## config.mk

```make
export PLATFORM = ihp-sg13g2
export DESIGN_NAME = multicycle_control_unit_flat
export DESIGN_NICKNAME = d
export VERILOG_FILES = /design/src/rtl/multicycle_control_unit_if.sv /design/src/rtl/multicycle_control_unit.sv /design/src/flat_wrapper.sv
export SDC_FILE = /design/constraint.sdc
export NUM_CORES = 1
export LEC_CHECK = 0
export BUFFER_PORTS_ARGS = -buffer_cell sg13g2_buf_4
export CAP_MARGIN = 0
export CORE_ASPECT_RATIO = 1.25
export CORE_MARGIN = 35
export CORE_UTILIZATION = 49
export DETAILED_ROUTE_END_ITERATION = 10
export GPL_ROUTABILITY_DRIVEN = 0
export PLACE_DENSITY_LB_ADDON = 0.15
export REMOVE_ABC_BUFFERS = 1
export SYNTH_ARGS = -nofsm -noshare
export SYNTH_HDL_FRONTEND = slang
export SYNTH_SLANG_ARGS = --single-unit
```

## constraint.sdc

```tcl
create_clock -name clk -period 1.2 [get_ports clk]
set_input_delay 0.12 -clock clk [delete_from_list [all_inputs] [get_ports clk]]
set_output_delay 0.12 -clock clk [all_outputs]
set_load 0.01 [all_outputs]
```

## src/rtl/multicycle_control_unit_if.sv

```systemverilog
// Unified memory port between the multi-cycle control unit and memory.
// Control drives request/address-select/write/mode, memory answers with mem_ready.
interface multicycle_control_unit_if;
  logic       mem_req;
  logic       mem_addr_src;
  logic       memory_write;
  logic [3:0] memory_mode;
  logic       mem_ready;

  modport master (output mem_req, mem_addr_src, memory_write, memory_mode, input mem_ready);
  modport slave  (input mem_req, mem_addr_src, memory_write, memory_mode, output mem_ready);
endinterface

```

## src/rtl/multicycle_control_unit.sv

```systemverilog
// FSM control unit for the multi-cycle RV32I core: FETCH/DECODE/EXECUTE/MEM/WRITEBACK
// sequencing, variable-latency memory handshake, bus timeout and illegal-instruction trap.
module multicycle_control_unit #(
  parameter int MEM_TIMEOUT = 15,
  parameter bit TIMEOUT_EN  = 1'b1,
  parameter int ALU_CTRL_W  = 5
) (
  input  logic                      clk,
  input  logic                      reset,
  input  logic [31:0]               instruction,
  input  logic                      zero,
  multicycle_control_unit_if.master bus,
  output logic                      ir_write,
  output logic                      pc_write,
  output logic [1:0]                PC_src,
  output logic                      ALU_src,
  output logic [2:0]                imm_src,
  output logic [ALU_CTRL_W-1:0]     ALU_control,
  output logic                      reg_write,
  output logic [1:0]                reg_write_mode,
  output logic [2:0]                state,
  output logic                      illegal,
  output logic                      timeout
);
  typedef enum logic [2:0] {
    ST_FETCH = 3'd0, ST_DECODE = 3'd1, ST_EXECUTE = 3'd2,
    ST_MEM = 3'd3, ST_WRITEBACK = 3'd4, ST_TRAP = 3'd5
  } state_t;

  typedef enum logic [2:0] {C_R, C_I, C_LOAD, C_STORE, C_BRANCH, C_JAL, C_LUI} cls_t;

  typedef struct packed {
    cls_t                  cls;
    logic [ALU_CTRL_W-1:0] alu;
    logic                  alu_src;
    logic [2:0]            imm;
    logic [3:0]            mode;
    logic                  bad;
  } dec_t;

  state_t     st;
  dec_t       dec, dq;
  logic [7:0] tmo_cnt;
  logic       stall, tmo_hit;
  logic [6:0] opcode, funct7;
  logic [2:0] funct3;

  assign opcode = instruction[6:0];
  assign funct3 = instruction[14:12];
  assign funct7 = instruction[31:25];

  logic unused_instr;
  assign unused_instr = ^{instruction[24:15], instruction[11:7]};

  function automatic logic [ALU_CTRL_W-1:0] alu_op(input logic [2:0] f3, input logic alt);
    logic [4:0] c;
    case (f3)
      3'd0:    c = alt ? 5'd2 : 5'd1;
      3'd1:    c = 5'd6;
      3'd2:    c = 5'd9;
      3'd3:    c = 5'd10;
      3'd4:    c = 5'd3;
      3'd5:    c = alt ? 5'd8 : 5'd7;
      3'd6:    c = 5'd4;
      default: c = 5'd5;
    endcase
    return ALU_CTRL_W'(c);
  endfunction

  always_comb begin
    dec = '0;
    case (opcode)
      7'b0110011: begin
        dec.cls = C_R;
        if (funct7 == 7'b0000000) dec.alu = alu_op(funct3, 1'b0);
        else if (funct7 == 7'b0100000 && (funct3 == 3'd0 || funct3 == 3'd5))
          dec.alu = alu_op(funct3, 1'b1);
        else dec.bad = 1'b1;
      end
      7'b0010011: begin
        dec.cls     = C_I;
        dec.alu_src = 1'b1;
        // only the shift-immediates constrain imm[11:5]
        if (funct3 == 3'd1 && funct7 != 7'b0000000) dec.bad = 1'b1;
        if (funct3 == 3'd5 && funct7 != 7'b0000000 && funct7 != 7'b0100000) dec.bad = 1'b1;
        dec.alu = alu_op(funct3, funct3 == 3'd5 && funct7 == 7'b0100000);
      end
      7'b0000011: begin
        dec.cls     = C_LOAD;
        dec.alu     = ALU_CTRL_W'(5'd1);
        dec.alu_src = 1'b1;
        case (funct3)
          3'd0, 3'd1, 3'd2: dec.mode = {1'b0, funct3};
          3'd4:             dec.mode = 4'd3;
          3'd5:             dec.mode = 4'd4;
          default:          dec.bad  = 1'b1;
        endcase
      end
      7'b0100011: begin
        dec.cls     = C_STORE;
        dec.alu     = ALU_CTRL_W'(5'd1);
        dec.alu_src = 1'b1;
        dec.imm     = 3'd1;
        dec.mode    = {1'b0, funct3};
        if (funct3 > 3'd2) dec.bad = 1'b1;
      end
      7'b1100011: begin
        dec.cls = C_BRANCH;
        dec.imm = 3'd2;
        case (funct3)
          3'd0:    dec.alu = ALU_CTRL_W'(5'd11);
          3'd1:    dec.alu = ALU_CTRL_W'(5'd12);
          3'd4:    dec.alu = ALU_CTRL_W'(5'd13);
          3'd5:    dec.alu = ALU_CTRL_W'(5'd14);
          3'd6:    dec.alu = ALU_CTRL_W'(5'd15);
          3'd7:    dec.alu = ALU_CTRL_W'(5'd16);
          default: dec.bad = 1'b1;
        endcase
      end
      7'b1101111: begin
        dec.cls     = C_JAL;
        dec.alu     = ALU_CTRL_W'(5'd17);
        dec.alu_src = 1'b1;
        dec.imm     = 3'd4;
      end
      7'b0110111: begin
        dec.cls     = C_LUI;
        dec.alu     = ALU_CTRL_W'(5'd18);
        dec.alu_src = 1'b1;
        dec.imm     = 3'd3;
      end
      default: dec.bad = 1'b1;
    endcase
  end

  // a handshake landing on the limit cycle wins over the timeout
  assign stall   = TIMEOUT_EN && bus.mem_req && !bus.mem_ready;
  assign tmo_hit = stall && (tmo_cnt == 8'(MEM_TIMEOUT));

  always_ff @(posedge clk or posedge reset) begin
    if (reset) begin
      st      <= ST_FETCH;
      tmo_cnt <= '0;
      illegal <= 1'b0;
      timeout <= 1'b0;
      dq      <= '0;
    end else begin
      tmo_cnt <= (stall && !tmo_hit) ? tmo_cnt + 8'd1 : 8'd0;
      if (tmo_hit) begin
        st      <= ST_TRAP;
        timeout <= 1'b1;
      end else begin
        case (st)
          ST_FETCH: if (bus.mem_ready) st <= ST_DECODE;
          ST_DECODE: begin
            dq <= dec;
            if (dec.bad) begin
              illegal <= 1'b1;
              st      <= ST_TRAP;
            end else st <= ST_EXECUTE;
          end
          ST_EXECUTE: begin
            case (dq.cls)
              C_LOAD, C_STORE: st <= ST_MEM;
              C_BRANCH, C_JAL: st <= ST_FETCH;
              default:         st <= ST_WRITEBACK;
            endcase
          end
          ST_MEM:       if (bus.mem_ready) st <= (dq.cls == C_STORE) ? ST_FETCH : ST_WRITEBACK;
          ST_WRITEBACK: st <= ST_FETCH;
          ST_TRAP:      st <= ST_TRAP;
          default:      st <= ST_FETCH;
        endcase
      end
    end
  end

  assign state = st;

  // outputs are gated by reset so every strobe is low while reset is held
  always_comb begin
    bus.mem_req      = 1'b0;
    bus.mem_addr_src = 1'b0;
    bus.memory_write = 1'b0;
    bus.memory_mode  = 4'd0;
    ir_write         = 1'b0;
    pc_write         = 1'b0;
    PC_src           = 2'd0;
    ALU_src          = 1'b0;
    imm_src          = 3'd0;
    ALU_control      = '0;
    reg_write        = 1'b0;
    reg_write_mode   = 2'd0;
    if (!reset) begin
      if (st == ST_EXECUTE || st == ST_MEM || st == ST_WRITEBACK) begin
        ALU_control = dq.alu;
        ALU_src     = dq.alu_src;
        imm_src     = dq.imm;
      end
      case (st)
        ST_FETCH: begin
          bus.mem_req     = 1'b1;
          bus.memory_mode = 4'd2;
          ir_write        = bus.mem_ready;
        end
        ST_EXECUTE: begin
          if (dq.cls == C_BRANCH) begin
            pc_write = 1'b1;
            PC_src   = {1'b0, zero};
          end else if (dq.cls == C_JAL) begin
            pc_write       = 1'b1;
            PC_src         = 2'd1;
            reg_write      = 1'b1;
            reg_write_mode = 2'd2;
          end
        end
        ST_MEM: begin
          bus.mem_req      = 1'b1;
          bus.mem_addr_src = 1'b1;
          bus.memory_mode  = dq.mode;
          bus.memory_write = (dq.cls == C_STORE);
          pc_write         = (dq.cls == C_STORE) && bus.mem_ready;
        end
        ST_WRITEBACK: begin
          reg_write      = 1'b1;
          reg_write_mode = (dq.cls == C_LOAD) ? 2'd1 : (dq.cls == C_LUI) ? 2'd3 : 2'd0;
          pc_write       = 1'b1;
        end
        default: ;
      endcase
    end
  end
endmodule

```

## src/flat_wrapper.sv

```systemverilog
// flat-port wrapper written by rule: the top's interface ports become plain ports
module multicycle_control_unit_flat 
#(
  parameter int MEM_TIMEOUT = 15,
  parameter bit TIMEOUT_EN  = 1'b1,
  parameter int ALU_CTRL_W  = 5
)
  (clk, reset, instruction, zero, ir_write, pc_write, PC_src, ALU_src, imm_src, ALU_control, reg_write, reg_write_mode, state, illegal, timeout, bus_mem_req, bus_mem_addr_src, bus_memory_write, bus_memory_mode, bus_mem_ready);
  multicycle_control_unit_if bus_i ();
  input  logic clk;
  input  logic reset;
  input  logic [31:0] instruction;
  input  logic zero;
  output logic ir_write;
  output logic pc_write;
  output logic [1:0] PC_src;
  output logic ALU_src;
  output logic [2:0] imm_src;
  output logic [ALU_CTRL_W-1:0] ALU_control;
  output logic reg_write;
  output logic [1:0] reg_write_mode;
  output logic [2:0] state;
  output logic illegal;
  output logic timeout;
  output wire logic [$bits(bus_i.mem_req)-1:0] bus_mem_req;
  output wire logic [$bits(bus_i.mem_addr_src)-1:0] bus_mem_addr_src;
  output wire logic [$bits(bus_i.memory_write)-1:0] bus_memory_write;
  output wire logic [$bits(bus_i.memory_mode)-1:0] bus_memory_mode;
  input wire logic [$bits(bus_i.mem_ready)-1:0] bus_mem_ready;
  assign bus_mem_req = bus_i.mem_req;
  assign bus_mem_addr_src = bus_i.mem_addr_src;
  assign bus_memory_write = bus_i.memory_write;
  assign bus_memory_mode = bus_i.memory_mode;
  assign bus_i.mem_ready = bus_mem_ready;
  multicycle_control_unit #(.MEM_TIMEOUT(MEM_TIMEOUT), .TIMEOUT_EN(TIMEOUT_EN), .ALU_CTRL_W(ALU_CTRL_W)) u_core (.clk(clk), .reset(reset), .instruction(instruction), .zero(zero), .bus(bus_i), .ir_write(ir_write), .pc_write(pc_write), .PC_src(PC_src), .ALU_src(ALU_src), .imm_src(imm_src), .ALU_control(ALU_control), .reg_write(reg_write), .reg_write_mode(reg_write_mode), .state(state), .illegal(illegal), .timeout(timeout));
endmodule
```

After elaboration in Yosys (flattened, before gate mapping):

Cells that the tools add are included.

* flip-flop bits (word level): 29
* input port bits: 36
* output and inout port bits: 28
* logic and storage cells: 132

* $add $sub $neg: 1
* $lt $le $gt $ge: 1
* equality and inequality tests: 29
* mux-type cells: 62
* bitwise logic cells: 1
* reductions and logical operators: 29

Operator list (count)
* $pmux W4 S7: 2
* $pmux W8 S7: 1
* $pmux W5 S7: 1
* $pmux W5 S6: 1
* $eq A7 B6 Y1 const B: 4
* $eq A3 B3 Y1 const B: 9
* $mux W1: 24
* $mux W3: 7
* $eq A3 B2 Y1 const B: 6
* $mux W2: 9
* $mux W5: 3
* $pmux W3 S5: 1
* $eq A7 B7 Y1 const B: 2
* $mux W4: 3
* $pmux W3 S2: 2
* $pmux W3 S4: 1
* $reduce_or A5 Y1: 2
* $logic_and A1 B1 Y1: 9
* $pmux W3 S3: 1
* $add A8 B1 Y8 const B: 1
* $eq A8 B4 Y1 const B: 1
* $mux W8: 1
* $pmux W4 S2: 1
* $reduce_or A2 Y1: 4
* 20 further kinds: 27

Logic depth before layout (Yosys ltp):

Gate-level depths: netlist of run 1.

* depth in word-level cells: 9
* mapped depth: 7
* gate-level depth less buffers: 5

Least setup slack after synthesis of run 1:

Ideal clock, no wire load.

* kind: in2out
* start: input port reset
* end: output port reg_write
* data arrival time: 1.189 ns
* setup slack: -0.109 ns
* stages: 6
* path through: buf_1 inv_1 nand4_1 inv_1 nand2_1 nand2_1

* longest elaborated chain between the ends: 1

Ends and longest elaborated chain
* start: declaration: RTL line flat_wrapper.sv:11 `input logic reset;`
* $mux W1: RTL line multicycle_control_unit.sv:194 `if (!reset) begin`
* end: declaration: RTL line flat_wrapper.sv:20 `output logic reg_write;`

No other way between the ends.

Worst setup path after layout of run 1:

* start: register u_core.st[0], in the netlist u_core.state[0]
* end: output port reg_write

* longest elaborated chain between the ends: 3
* elaborated cells on any way between the ends: 4

Ends and longest elaborated chain
* start: declaration: RTL line multicycle_control_unit.sv:41 `state_t st;`
* start signal: assignment: RTL line multicycle_control_unit.sv:169 `ST_MEM: if (bus.mem_ready) st <= (dq.cls == C_STORE) ? ST_FETCH : ST_WRITEBACK;`
* $eq A3 B3 Y1 / $eq A3 B2 Y1 (equally long branches): RTL line multicycle_control_unit.sv:200 `case (st)`
* $pmux W1 S2 (*): RTL line multicycle_control_unit.sv:200
* $mux W1 (*): RTL line multicycle_control_unit.sv:194

Mark *: on every way between the ends. The rest lies on a longest branch, timed or not.

==> summary.txt, run 1 <==
global route total overflow - 0
GRT Overall Usage - 4.49%
setup_tns - 0 ns
# rows - 25
crit end category - primary output
Clock Latency Late Sink - 0.19 ns
Core ar. - 7350 µm²
design area - 4740 µm²
# Max-Cap Violations - 0
synthesis-to-layout area growth - 26.4%
FMAX - 841 MHz
Top Layer Used - Metal4
startpoint types - flip-flop
Avg Cell Area, Syn - 13.6 µm²
final worst slack - 0.0107 ns
Data arrival, critical path - 1.07 ns
Final nets - 396
die height - 168 µm
Metal3 WL - 3.69 mm
residual DRC count - 0
status - finished clean
Routed WL - 8.81 mm
Clock Sinks - 28
Port-buffer cells - 46
pin count of the biggest net entering global routing - 9
chip width - 148 µm
remaining antenna violation count after routing - 0
vias in the first global route - 1,998
Worst Setup SP - u_core.state[0]$_DFFE_PP0P_
Metal4 routed WL - 261 µm
hold_ws - 0.207 ns
post-route clock period utilization - 99.1%
Worst Skew - 0.00142 ns
Pins Over Slew Limit - 0
Vias - 2,152
commonest non-fill, non-tap cell in the layout - buf_4
Tot Pwr - 3.12 mW
DRT Metal2 WL - 4.86 mm
Syn Inst Count - 275
post-synth cell types - 34
Clock H-tree levels - 2
Seq/Total Area, Yosys - 36.6%
antenna violations before repair - 0
Crit Path Category - flip-flop to primary output
Yosys reg bits - 28
Clock Path Buffers - 2
peak supply drop - 8.54 mV
ANT cells - 0
Final min period - 1.19 ns
Worst Path Required - 1.08 ns
worst hold path class - primary input to flip-flop
reg2reg setup slack - 0.10 ns
worst setup path endpoint - reg_write
R2R depth - 7
area of the mapped netlist - 3750 µm²
Starting DRT DRC Count - 131
count of final hold-check violations - 0
reg2reg end - u_core.state[1]$_DFFE_PP0P_
DP Worst Slack - 0.0283 ns
Vias/cell - 6.01
RSZ-0062 raised after global routing - yes
Inserted Clock Buffers - 5
Leak - 186 nW
TritonRoute pass-1 iters - 4
initial core utilization - 51.0%
highest-count cells in the layout ignoring fill and taps - buf_4 (50), buf_1 (44), dfrbpq_1 (25)
PwrDens - 658 nW/µm²
final setup fails - 0
Worst R2R Start - u_core.state[0]$_DFFE_PP0P_
number of well taps - 0
max-fanout violation count - 0
relative slew slack - 88.9%
area of placed instances - 4520 µm²
I/O pin total - 64
Worst-path clk slew - 0.05 ns
DPL Wire Length - 7.23 mm
clk root buf - buf_4
share of cells above drive strength 1 - 21.8%
CTS tree - done
worst-path maximum fanout - 8
first-pass GRT wire length - 12.9 mm
synth warn - 1
die area - 24,900 µm²
Tightest Pin Transition - 0.278 ns
DR WL/cell - 24.6 µm
-- kinds of logic after synthesis --
group	count (synthesis)	synth area share [%]
simple gates	144	35.3
compound gates	54	14.5
buf+inv	34	7.79
flops	28	36.6
xor+xnor	11	4.26
mux	3	1.45
other cells	1	0.194
-- layout make-up --
cell class | instances | area [µm²]
flip-flops and latches | 28 | 1380
clock buffers | 5 | 72.6
multi-input cells | 212 | 2150
repair buffers | 95 | 1040
inverters | 16 | 87.1
tie cells | 2 | 14.5
fillers | 412 | 2610
-- registers in the layout (all words and copies together) (netlist names) --
name,flops
u_core.tmo_cnt,8
u_core.illegal,1
u_core.state,3
u_core.timeout,1
u_core.dq,15
-- report_power, final --
part / total, mW / internal, mW / switching [mW]
logic: 1.17 / 0.542 / 0.631
registers: 1.61 / 1.51 / 0.0954
clock network: 0.340 / 0.154 / 0.186
-- cell usage after synthesis --
| cell | count | area share, % |
|---|---|---|
| a221oi_1 | 4 | 1.5 |
| or3_1 | 1 | 0.34 |
| and4_1 | 2 | 0.77 |
| buf_2 | 3 | 0.73 |
| nor2_2 | 1 | 0.29 |
| nor2_1 | 22 | 4.3 |
| and2_1 | 15 | 3.6 |
| nand2b_1 | 13 | 3.1 |
| buf_8 | 1 | 0.63 |
| tielo | 1 | 0.19 |
| buf_4 | 2 | 0.77 |
| o21ai_1 | 20 | 4.8 |
| dfrbpq_1 | 28 | 37 |
| a21o_1 | 4 | 1.4 |
| buf_1 | 11 | 2.1 |
| nand3b_1 | 1 | 0.34 |
| buf_16 | 1 | 1.2 |
| nor4_2 | 3 | 1.7 |
| or2_1 | 6 | 1.5 |
| nor4_1 | 5 | 1.5 |
| nand2_1 | 20 | 3.9 |
| nand2_2 | 1 | 0.29 |
| a22oi_1 | 9 | 2.6 |
| and3_1 | 3 | 1.0 |
| nand4_1 | 5 | 1.5 |
| xor2_1 | 8 | 3.1 |
| xnor2_1 | 3 | 1.2 |
| a21oi_1 | 17 | 4.1 |
| nor2b_2 | 1 | 0.34 |
| nor2b_1 | 12 | 2.9 |
| nand3_1 | 12 | 2.9 |
| nor3_1 | 21 | 5.1 |
| inv_1 | 16 | 2.3 |
| mux2_1 | 3 | 1.5 |
-- critical path: stages (launching register included) --
cell	delay, ns
dfrbpq_2	0.22
buf_2	0.12
nor2_1	0.09
nand4_1	0.14
inv_1	0.08
nand2_2	0.07
nand2_1	0.05
buf_4	0.09
-- metal layers --
metal / global-route usage [%] / up-vias
Metal3: 6.84 / 58
Metal2: 11.6 / 963
Metal1: - / 1131
Metal4: 0 / 0
Metal5: 0 / -
-- worst min path at each step --
stage,startpoint,end,slack (ns),depth (start not counted)
6_report,instruction[6],u_core.dq[5]$_DFFE_PP0P_,0.21,3
5_1_grt,instruction[6],u_core.dq[5]$_DFFE_PP0P_,0.20,3
4_1_cts,instruction[6],u_core.dq[5]$_DFFE_PP0P_,0.20,3
3_5_place_dp,u_core.dq[8]$_DFFE_PP0P_,u_core.dq[8]$_DFFE_PP0P_,0.28,2
3_3_place_gp,u_core.dq[8]$_DFFE_PP0P_,u_core.dq[8]$_DFFE_PP0P_,0.27,2
2_1_floorplan,instruction[14],u_core.dq[3]$_DFFE_PP0P_,0.22,2
-- stage by stage --
step,cells,utilization [%]
3_5_place_dp,345,61.5
6_report,358,64.5
5_1_grt,358,64.5
2_1_floorplan,258,-
3_3_place_gp,345,61.5
4_1_cts,350,62.9
-- repair_timing --
action,in CTS,in global routing
setup endpoints to repair,15,13
cloned,0,0
setup buffers,0,8
resized for setup,9,12
hold buffers,0,0
pin swaps,1,3
No activity file was read; power rests on OpenSTA's default activity.
==> run 2, diff against run 1 <==
--- a/config.mk
+++ b/config.mk
@@ -12,6 +12,7 @@
 export CORE_UTILIZATION = 49
 export DETAILED_ROUTE_END_ITERATION = 10
 export GPL_ROUTABILITY_DRIVEN = 0
+export MAX_ROUTING_LAYER = Metal4
 export PLACE_DENSITY_LB_ADDON = 0.15
 export REMOVE_ABC_BUFFERS = 1
 export SYNTH_ARGS = -nofsm -noshare
==> summary.txt, run 2 (synthesis results as in run 1) <==
ANT cells - 0 (unchanged)
Port-buffer cells - 46 (unchanged)
final setup fails - 0 (unchanged)
Tightest Pin Transition - 0.281 ns (was 0.278 ns)
Clock H-tree levels - 2 (unchanged)
Worst path top cell family by delay - simple AND/OR/NAND/NOR gates (unchanged)
final worst slack - 0.00979 ns (was 0.0107 ns)
crit end category - primary output (unchanged)
max reg flops - 15 (unchanged)
Starting DRT DRC Count - 151 (was 131)
worst-path maximum fanout - 8 (unchanged)
# Max-Cap Violations - 0 (unchanged)
Worst Path Buf+Inv - 2 (was 3)
DR WL/cell - 24.6 µm (about the same)
Clock Path Buffers - 2 (unchanged)
relative slew slack - 88.8% (was 88.9%)
Max stage delay on crit path - 0.23 ns (was 0.22 ns)
largest reg by FF count - u_core.dq (unchanged)
DP Worst Slack - 0.0283 ns (unchanged)
hold path cells - 3 (unchanged)
hold worst-path end - u_core.dq[5]$_DFFE_PP0P_ (unchanged)
Final min period - 1.19 ns (about the same)
die area - 24,900 µm² (unchanged)
number of well taps - 0 (unchanged)
design area - 4710 µm² (was 4740 µm²)
vias in the first global route - 2,010 (was 1,998)
highest-count cells in the layout ignoring fill and taps - buf_4 (50), buf_1 (43), dfrbpq_1 (25) (was buf_4 (50), buf_1 (44), dfrbpq_1 (25))
Clock Latency Late Sink - 0.19 ns (about the same)
Routed WL - 8.77 mm (was 8.81 mm)
PwrDens - 655 nW/µm² (was 658 nW/µm²)
beginning of the worst hold path - instruction[6] (unchanged)
TritonRoute pass-1 iters - 4 (unchanged)
synthesis-to-layout area growth - 25.7% (was 26.4%)
reg2reg setup slack - 0.11 ns (was 0.10 ns)
post-route clock period utilization - 99.2% (was 99.1%)
chip width - 148 µm (unchanged)
DPL Wire Length - 7.23 mm (unchanged)
Data arrival, critical path - 1.07 ns (about the same)
Crit Path Category - flip-flop to primary output (unchanged)
CTS tree - done (unchanged)
Pins Over Slew Limit - 0 (unchanged)
area of placed instances - 4520 µm² (unchanged)
initial core utilization - 51.0% (unchanged)
GRT Overall Usage - 6.19% (was 4.49%)
Final nets - 395 (was 396)
peak supply drop - 8.44 mV (was 8.54 mV)
Core ar. - 7350 µm² (unchanged)
Vias/cell - 5.96 (was 6.01)
global route total overflow - 0 (unchanged)
worst hold path class - primary input to flip-flop (unchanged)
I/O pin total - 64 (unchanged)
critical path's slowest cell - dfrbpq_2 (unchanged)
status - finished clean (unchanged)
Clock Sinks - 28 (unchanged)
residual DRC count - 0 (unchanged)
remaining antenna violation count after routing - 0 (unchanged)
max-fanout violation count - 0 (unchanged)
share of cells above drive strength 1 - 21.0% (was 21.8%)
Worst Skew - 0.00141 ns (was 0.00142 ns)
clk root buf - buf_4 (unchanged)
die height - 168 µm (unchanged)
cell-by-cell trace of the critical path - nor2b_2 -> nand4_1 -> inv_1 -> nand2_2 -> nand2_1 -> buf_4 (was buf_2 -> nor2_1 -> nand4_1 -> inv_1 -> nand2_2 -> nand2_1 -> buf_4)
Leak - 188 nW (was 186 nW)
startpoint types - flip-flop (unchanged)
Worst Path Required - 1.08 ns (about the same)
commonest non-fill, non-tap cell in the layout - buf_4 (unchanged)
Vias - 2,127 (was 2,152)
RSZ-0062 raised after global routing - yes (unchanged)
# rows - 25 (unchanged)
R2R depth - 7 (unchanged)
pin count of the biggest net entering global routing - 9 (unchanged)
antenna violations before repair - 0 (unchanged)
Worst R2R Start - u_core.state[1]$_DFFE_PP0P_ (was u_core.state[0]$_DFFE_PP0P_)
Inserted Clock Buffers - 5 (unchanged)
Worst-path clk slew - 0.05 ns (about the same)
hold_ws - 0.210 ns (was 0.207 ns)
count of final hold-check violations - 0 (unchanged)
first-pass GRT wire length - 12.9 mm (about the same)
FMAX - 840 MHz (was 841 MHz)
reg2reg end - u_core.state[1]$_DFFE_PP0P_ (unchanged)
setup_tns - 0 ns (unchanged)
==> run 2: changes by cell type in the layout (fill, tap and decap cells not counted), sizes merged <==
cell,change
buf,-1
==> run 2: routing by layer <==
layer,wire length (µm),part of all wire (%),global-route usage (%),vias up
Metal3,3690,42,6.84,58
Metal4,315,3.6,0,0
Metal2,4770,54,11.6,941
Metal5,0,0,-,-
Metal1,-,-,-,1128
==> run 2: how the worst max path moves through the flow <==
| stage | startpoint | end | slack [ns] | depth (start not counted) |
|---|---|---|---|---|
| 3_3_place_gp | instruction[25] | u_core.state[1]$_DFFE_PP0P_ | 0.04 | 6 |
| 2_1_floorplan | reset | reg_write | 0.06 | 5 |
| 3_5_place_dp | instruction[25] | u_core.state[1]$_DFFE_PP0P_ | 0.03 | 6 |
| 6_report | u_core.state[1]$_DFFE_PP0P_ | reg_write | 0.01 | 6 |
| 4_1_cts | u_core.state[1]$_DFFE_PP0P_ | imm_src[0] | -0.01 | 5 |
| 5_1_grt | u_core.state[1]$_DFFE_PP0P_ | reg_write | -0.08 | 6 |
==> run 2: per-stage QoR <==
step / cells / utilization [%] / power, mW
6_report: 357 / 64.1 / 3.09
5_1_grt: 357 / 64.1 / 3.26
4_1_cts: 350 / 62.9 / 3.04
3_5_place_dp: 345 / 61.5 / 2.66
3_3_place_gp: 345 / 61.5 / 2.64
2_1_floorplan: 258 / - / 2.16
==> run 2: power breakdown <==
part           switching [mW]  total [mW]  internal (mW)
sequential             0.0931        1.60           1.51
combinational           0.615        1.15          0.534
clock                   0.182       0.336          0.154
total                   0.890        3.09           2.20
==> run 2: timing repair <==
| item | CTS | global route |
|---|---|---|
| pin swaps | 1 | 3 |
| resized for setup | 9 | 9 |
| hold buffers | 0 | 0 |
| endpoints found under the setup margin | 15 | 13 |
| setup buffers | 0 | 7 |
==> run 2: worst register-to-register path, delay by kind of cell, from the launching register on <==
kind | cells | stage delay, ns
flops | 1 | 0.22
xor+xnor | 1 | 0.10
compound gates | 2 | 0.19
simple gates | 2 | 0.25
buf+inv | 2 | 0.22
==> run 2: cell type report <==
class / instances / area [µm²]
fill: 413 / 2630
multi-input combinational: 212 / 2130
sequential: 28 / 1380
timing repair buffer: 94 / 1030
inverter: 16 / 87.1
clock buffer: 5 / 72.6
tie: 2 / 14.5
==> run 3, diff against run 2 <==
--- a/config.mk
+++ b/config.mk
@@ -5,11 +5,12 @@
 export SDC_FILE = /design/constraint.sdc
 export NUM_CORES = 1
 export LEC_CHECK = 0
+export ABC_AREA = 1
 export BUFFER_PORTS_ARGS = -buffer_cell sg13g2_buf_4
 export CAP_MARGIN = 0
 export CORE_ASPECT_RATIO = 1.25
 export CORE_MARGIN = 35
-export CORE_UTILIZATION = 49
+export CORE_UTILIZATION = 48
 export DETAILED_ROUTE_END_ITERATION = 10
 export GPL_ROUTABILITY_DRIVEN = 0
 export MAX_ROUTING_LAYER = Metal4
==> summary.txt, run 3 <==
status - finished clean (unchanged)
Routed WL - 7.93 mm (was 8.77 mm)
Clock H-tree levels - 2 (unchanged)
synthesis-to-layout area growth - 29.5% (was 25.7%)
remaining antenna violation count after routing - 0 (unchanged)
vias in the first global route - 1,880 (was 2,010)
largest reg by FF count - u_core.dq (unchanged)
Finished Core Util - 65.8% (was 64.1%)
Worst Skew - 0.00232 ns (was 0.00141 ns)
crit end category - primary output (unchanged)
ANT cells - 0 (unchanged)
initial core utilization - 50.8% (was 51.0%)
Starting DRT DRC Count - 99 (was 151)
PwrDens - 719 nW/µm² (was 655 nW/µm²)
worst-path maximum fanout - 4 (was 8)
residual DRC count - 0 (unchanged)
Avg Cell Area, Syn - 12.0 µm² (was 13.6 µm²)
GR Util Metal3 - 6.47% (was 6.84%)
Synth top area share - 39.2% (was 36.6%)
I/O pin total - 64 (unchanged)
Syn Inst Count - 291 (was 275)
Worst Path Required - 1.08 ns (about the same)
Data arrival, critical path - 1.08 ns (was 1.07 ns)
max reg flops - 15 (unchanged)
FMAX - 836 MHz (was 840 MHz)
first-pass GRT wire length - 11.8 mm (was 12.9 mm)
worst hold path class - primary input to flip-flop (unchanged)
Clock Latency Late Sink - 0.19 ns (about the same)
area of the mapped netlist - 3500 µm² (was 3750 µm²)
# Max-Cap Violations - 0 (unchanged)
commonest non-fill, non-tap cell in the layout - buf_4 (unchanged)
Port-buffer cells - 46 (unchanged)
Inserted Clock Buffers - 5 (unchanged)
hold path cells - 3 (unchanged)
final setup fails - 0 (unchanged)
main flop type after synthesis - dfrbpq_1 (unchanged)
Crit Path Category - flip-flop to primary output (unchanged)
count of final hold-check violations - 0 (unchanged)
peak supply drop - 6.84 mV (was 8.44 mV)
Metal2 GRT Util - 11.3% (was 11.6%)
Vias/cell - 5.44 (was 5.96)
DPL Wire Length - 6.69 mm (was 7.23 mm)
final worst slack - 0.00338 ns (was 0.00979 ns)
synth warn - 1 (unchanged)
max-fanout violation count - 0 (unchanged)
clk root buf - buf_4 (unchanged)
post-route clock period utilization - 99.7% (was 99.2%)
startpoint types - flip-flop (unchanged)
TritonRoute pass-1 iters - 4 (unchanged)
worst setup path endpoint - reg_write_mode[1] (was reg_write)
Vias - 1,996 (was 2,127)
ranking of synthesized cells by area - dfrbpq_1 (39%), nor2_1 (12%), nand2_1 (9.3%) (was dfrbpq_1 (37%), nor3_1 (5.1%), o21ai_1 (4.8%))
cell taking the most area after synthesis - dfrbpq_1 (unchanged)
chip width - 146 µm (was 148 µm)
die area - 24,200 µm² (was 24,900 µm²)
Worst Setup SP - u_core.state[0]$_DFFE_PP0P_ (was u_core.state[1]$_DFFE_PP0P_)
global route total overflow - 0 (unchanged)
share of cells above drive strength 1 - 27.0% (was 21.0%)
Worst R2R Start - u_core.state[2]$_DFFE_PP0P_ (was u_core.state[1]$_DFFE_PP0P_)
DP Worst Slack - 0.0874 ns (was 0.0283 ns)
reg2reg end - u_core.tmo_cnt[0]$_DFF_PP0_ (was u_core.state[1]$_DFFE_PP0P_)
highest-count cells in the layout ignoring fill and taps - buf_4 (48), nor2_1 (46), nand2_1 (45) (was buf_4 (50), buf_1 (43), dfrbpq_1 (25))
Global Route Metal4 Usage - 0% (unchanged)
Seq/Total Area, Yosys - 39.2% (was 36.6%)
Final min period - 1.20 ns (was 1.19 ns)
RSZ-0062 raised after global routing - yes (unchanged)
DR WL/cell - 21.6 µm (was 24.6 µm)
Pins Over Slew Limit - 0 (unchanged)
# rows - 24 (was 25)
antenna violations before repair - 0 (unchanged)
Clock Sinks - 28 (unchanged)
Clock Path Buffers - 2 (unchanged)
gr busiest metal - Metal2 (unchanged)
GRT Overall Usage - 5.98% (was 6.19%)
relative slew slack - 91.0% (was 88.8%)
reg2reg setup slack - 0.04 ns (was 0.11 ns)
Final nets - 405 (was 395)
Yosys reg bits - 28 (unchanged)
Tot Pwr - 3.26 mW (was 3.09 mW)
Synth top cells by count - nor2_1 (56), nand2_1 (45), inv_1 (41) (was dfrbpq_1 (28), nor2_1 (22), nor3_1 (21))
Core ar. - 6880 µm² (was 7350 µm²)
post-synth cell types - 27 (was 34)
Leak - 170 nW (was 188 nW)
R2R depth - 10 (was 7)
Tightest Pin Transition - 0.226 ns (was 0.281 ns)
most common cell in the netlist - nor2_1 (was dfrbpq_1)
pin count of the biggest net entering global routing - 9 (unchanged)
die height - 165 µm (was 168 µm)
number of well taps - 0 (unchanged)
CTS tree - done (unchanged)
Worst-path clk slew - 0.05 ns (about the same)
run 3: changes by cell type in the layout (fill, tap and decap cells not counted), sizes merged, moves of 6 or more:
cell,delta
a21oi,-6
nor2,+38
nand3,+8
xor2,-8
buf,-18
nor2b,-6
nand2b,-8
nor4,-7
nand2,+31
and2,-15
inv,+32
o21ai,-9
run 3: cells by family (layout without fill, tap and decap cells):
group | count (synthesis) | after routing | synth area share [%]
AND/OR/NAND/NOR | 178 | 178 | 42.6
AO/OA/AOI/OAI | 30 | 30 | 8.24
flip-flops | 28 | 28 | 39.2
other | 1 | 2 | 0.208
buffers and inverters | 54 | 129 | 9.76
run 3: worst min-delay path by stage:
stage / slack (ns) / to / startpoint
after floorplan: 0.22 / u_core.dq[3]$_DFFE_PP0P_ / instruction[14]
after global placement: 0.27 / u_core.tmo_cnt[0]$_DFF_PP0_ / u_core.tmo_cnt[0]$_DFF_PP0_
after detailed placement: 0.28 / u_core.tmo_cnt[0]$_DFF_PP0_ / u_core.tmo_cnt[0]$_DFF_PP0_
after CTS: 0.12 / u_core.dq[13]$_DFFE_PP0P_ / instruction[14]
after global routing: 0.13 / u_core.dq[1]$_DFFE_PP0P_ / instruction[12]
final: 0.13 / u_core.dq[13]$_DFFE_PP0P_ / instruction[14]
run 3: critical path: stages (launching register included):
cell,delay [ns]
dfrbpq_2,0.22
inv_4,0.04
nand3_1,0.15
nor2_2,0.10
inv_2,0.04
nor3_2,0.10
nand2_1,0.07
o21ai_1,0.05
buf_4,0.12
run 3: cell type report:
cell class              instances  area [µm²]
clock buffers                   5        72.6
fillers                       380        2350
tie cells                       2        14.5
multi-input cells             208        1850
flip-flops and latches         28        1380
repair buffers                 76         933
inverters                      48         285
run 3: stage by stage:
stage / cell area (µm²) / hold slack [ns] / setup TNS [ns] / instances
after CTS: 4350 / 0.123 / 0 / 357
after global placement: 4240 / 0.271 / 0 / 350
after detailed placement: 4240 / 0.277 / 0 / 350
after floorplan: 3440 / 0.223 / -0.0997 / 286
after global routing: 4530 / 0.130 / -0.635 / 367
final: 4530 / 0.133 / 0 / 367
run 3: timing repair:
| action | 4_1_cts | 5_1_grt |
|---|---|---|
| setup buffers | 2 | 10 |
| pin swaps | 2 | 6 |
| hold buffers | 0 | 0 |
| gates cloned | 0 | 0 |
| gates resized for setup | 6 | 23 |
| setup endpoints to repair | 11 | 12 |
run 3: power by group:
part	total (mW)	internal [mW]	switching (mW)
logic	1.22	0.556	0.659
registers	1.70	1.62	0.0808
clock network	0.341	0.154	0.186
run 3: per-layer routing:
layer   part of all wire [%]  vias up  routed length [µm]
Metal5                     0        -                   0
Metal2                    57      854                4520
Metal3                    41       51                3220
Metal1                     -     1091                   -
Metal4                   2.5        0                 199
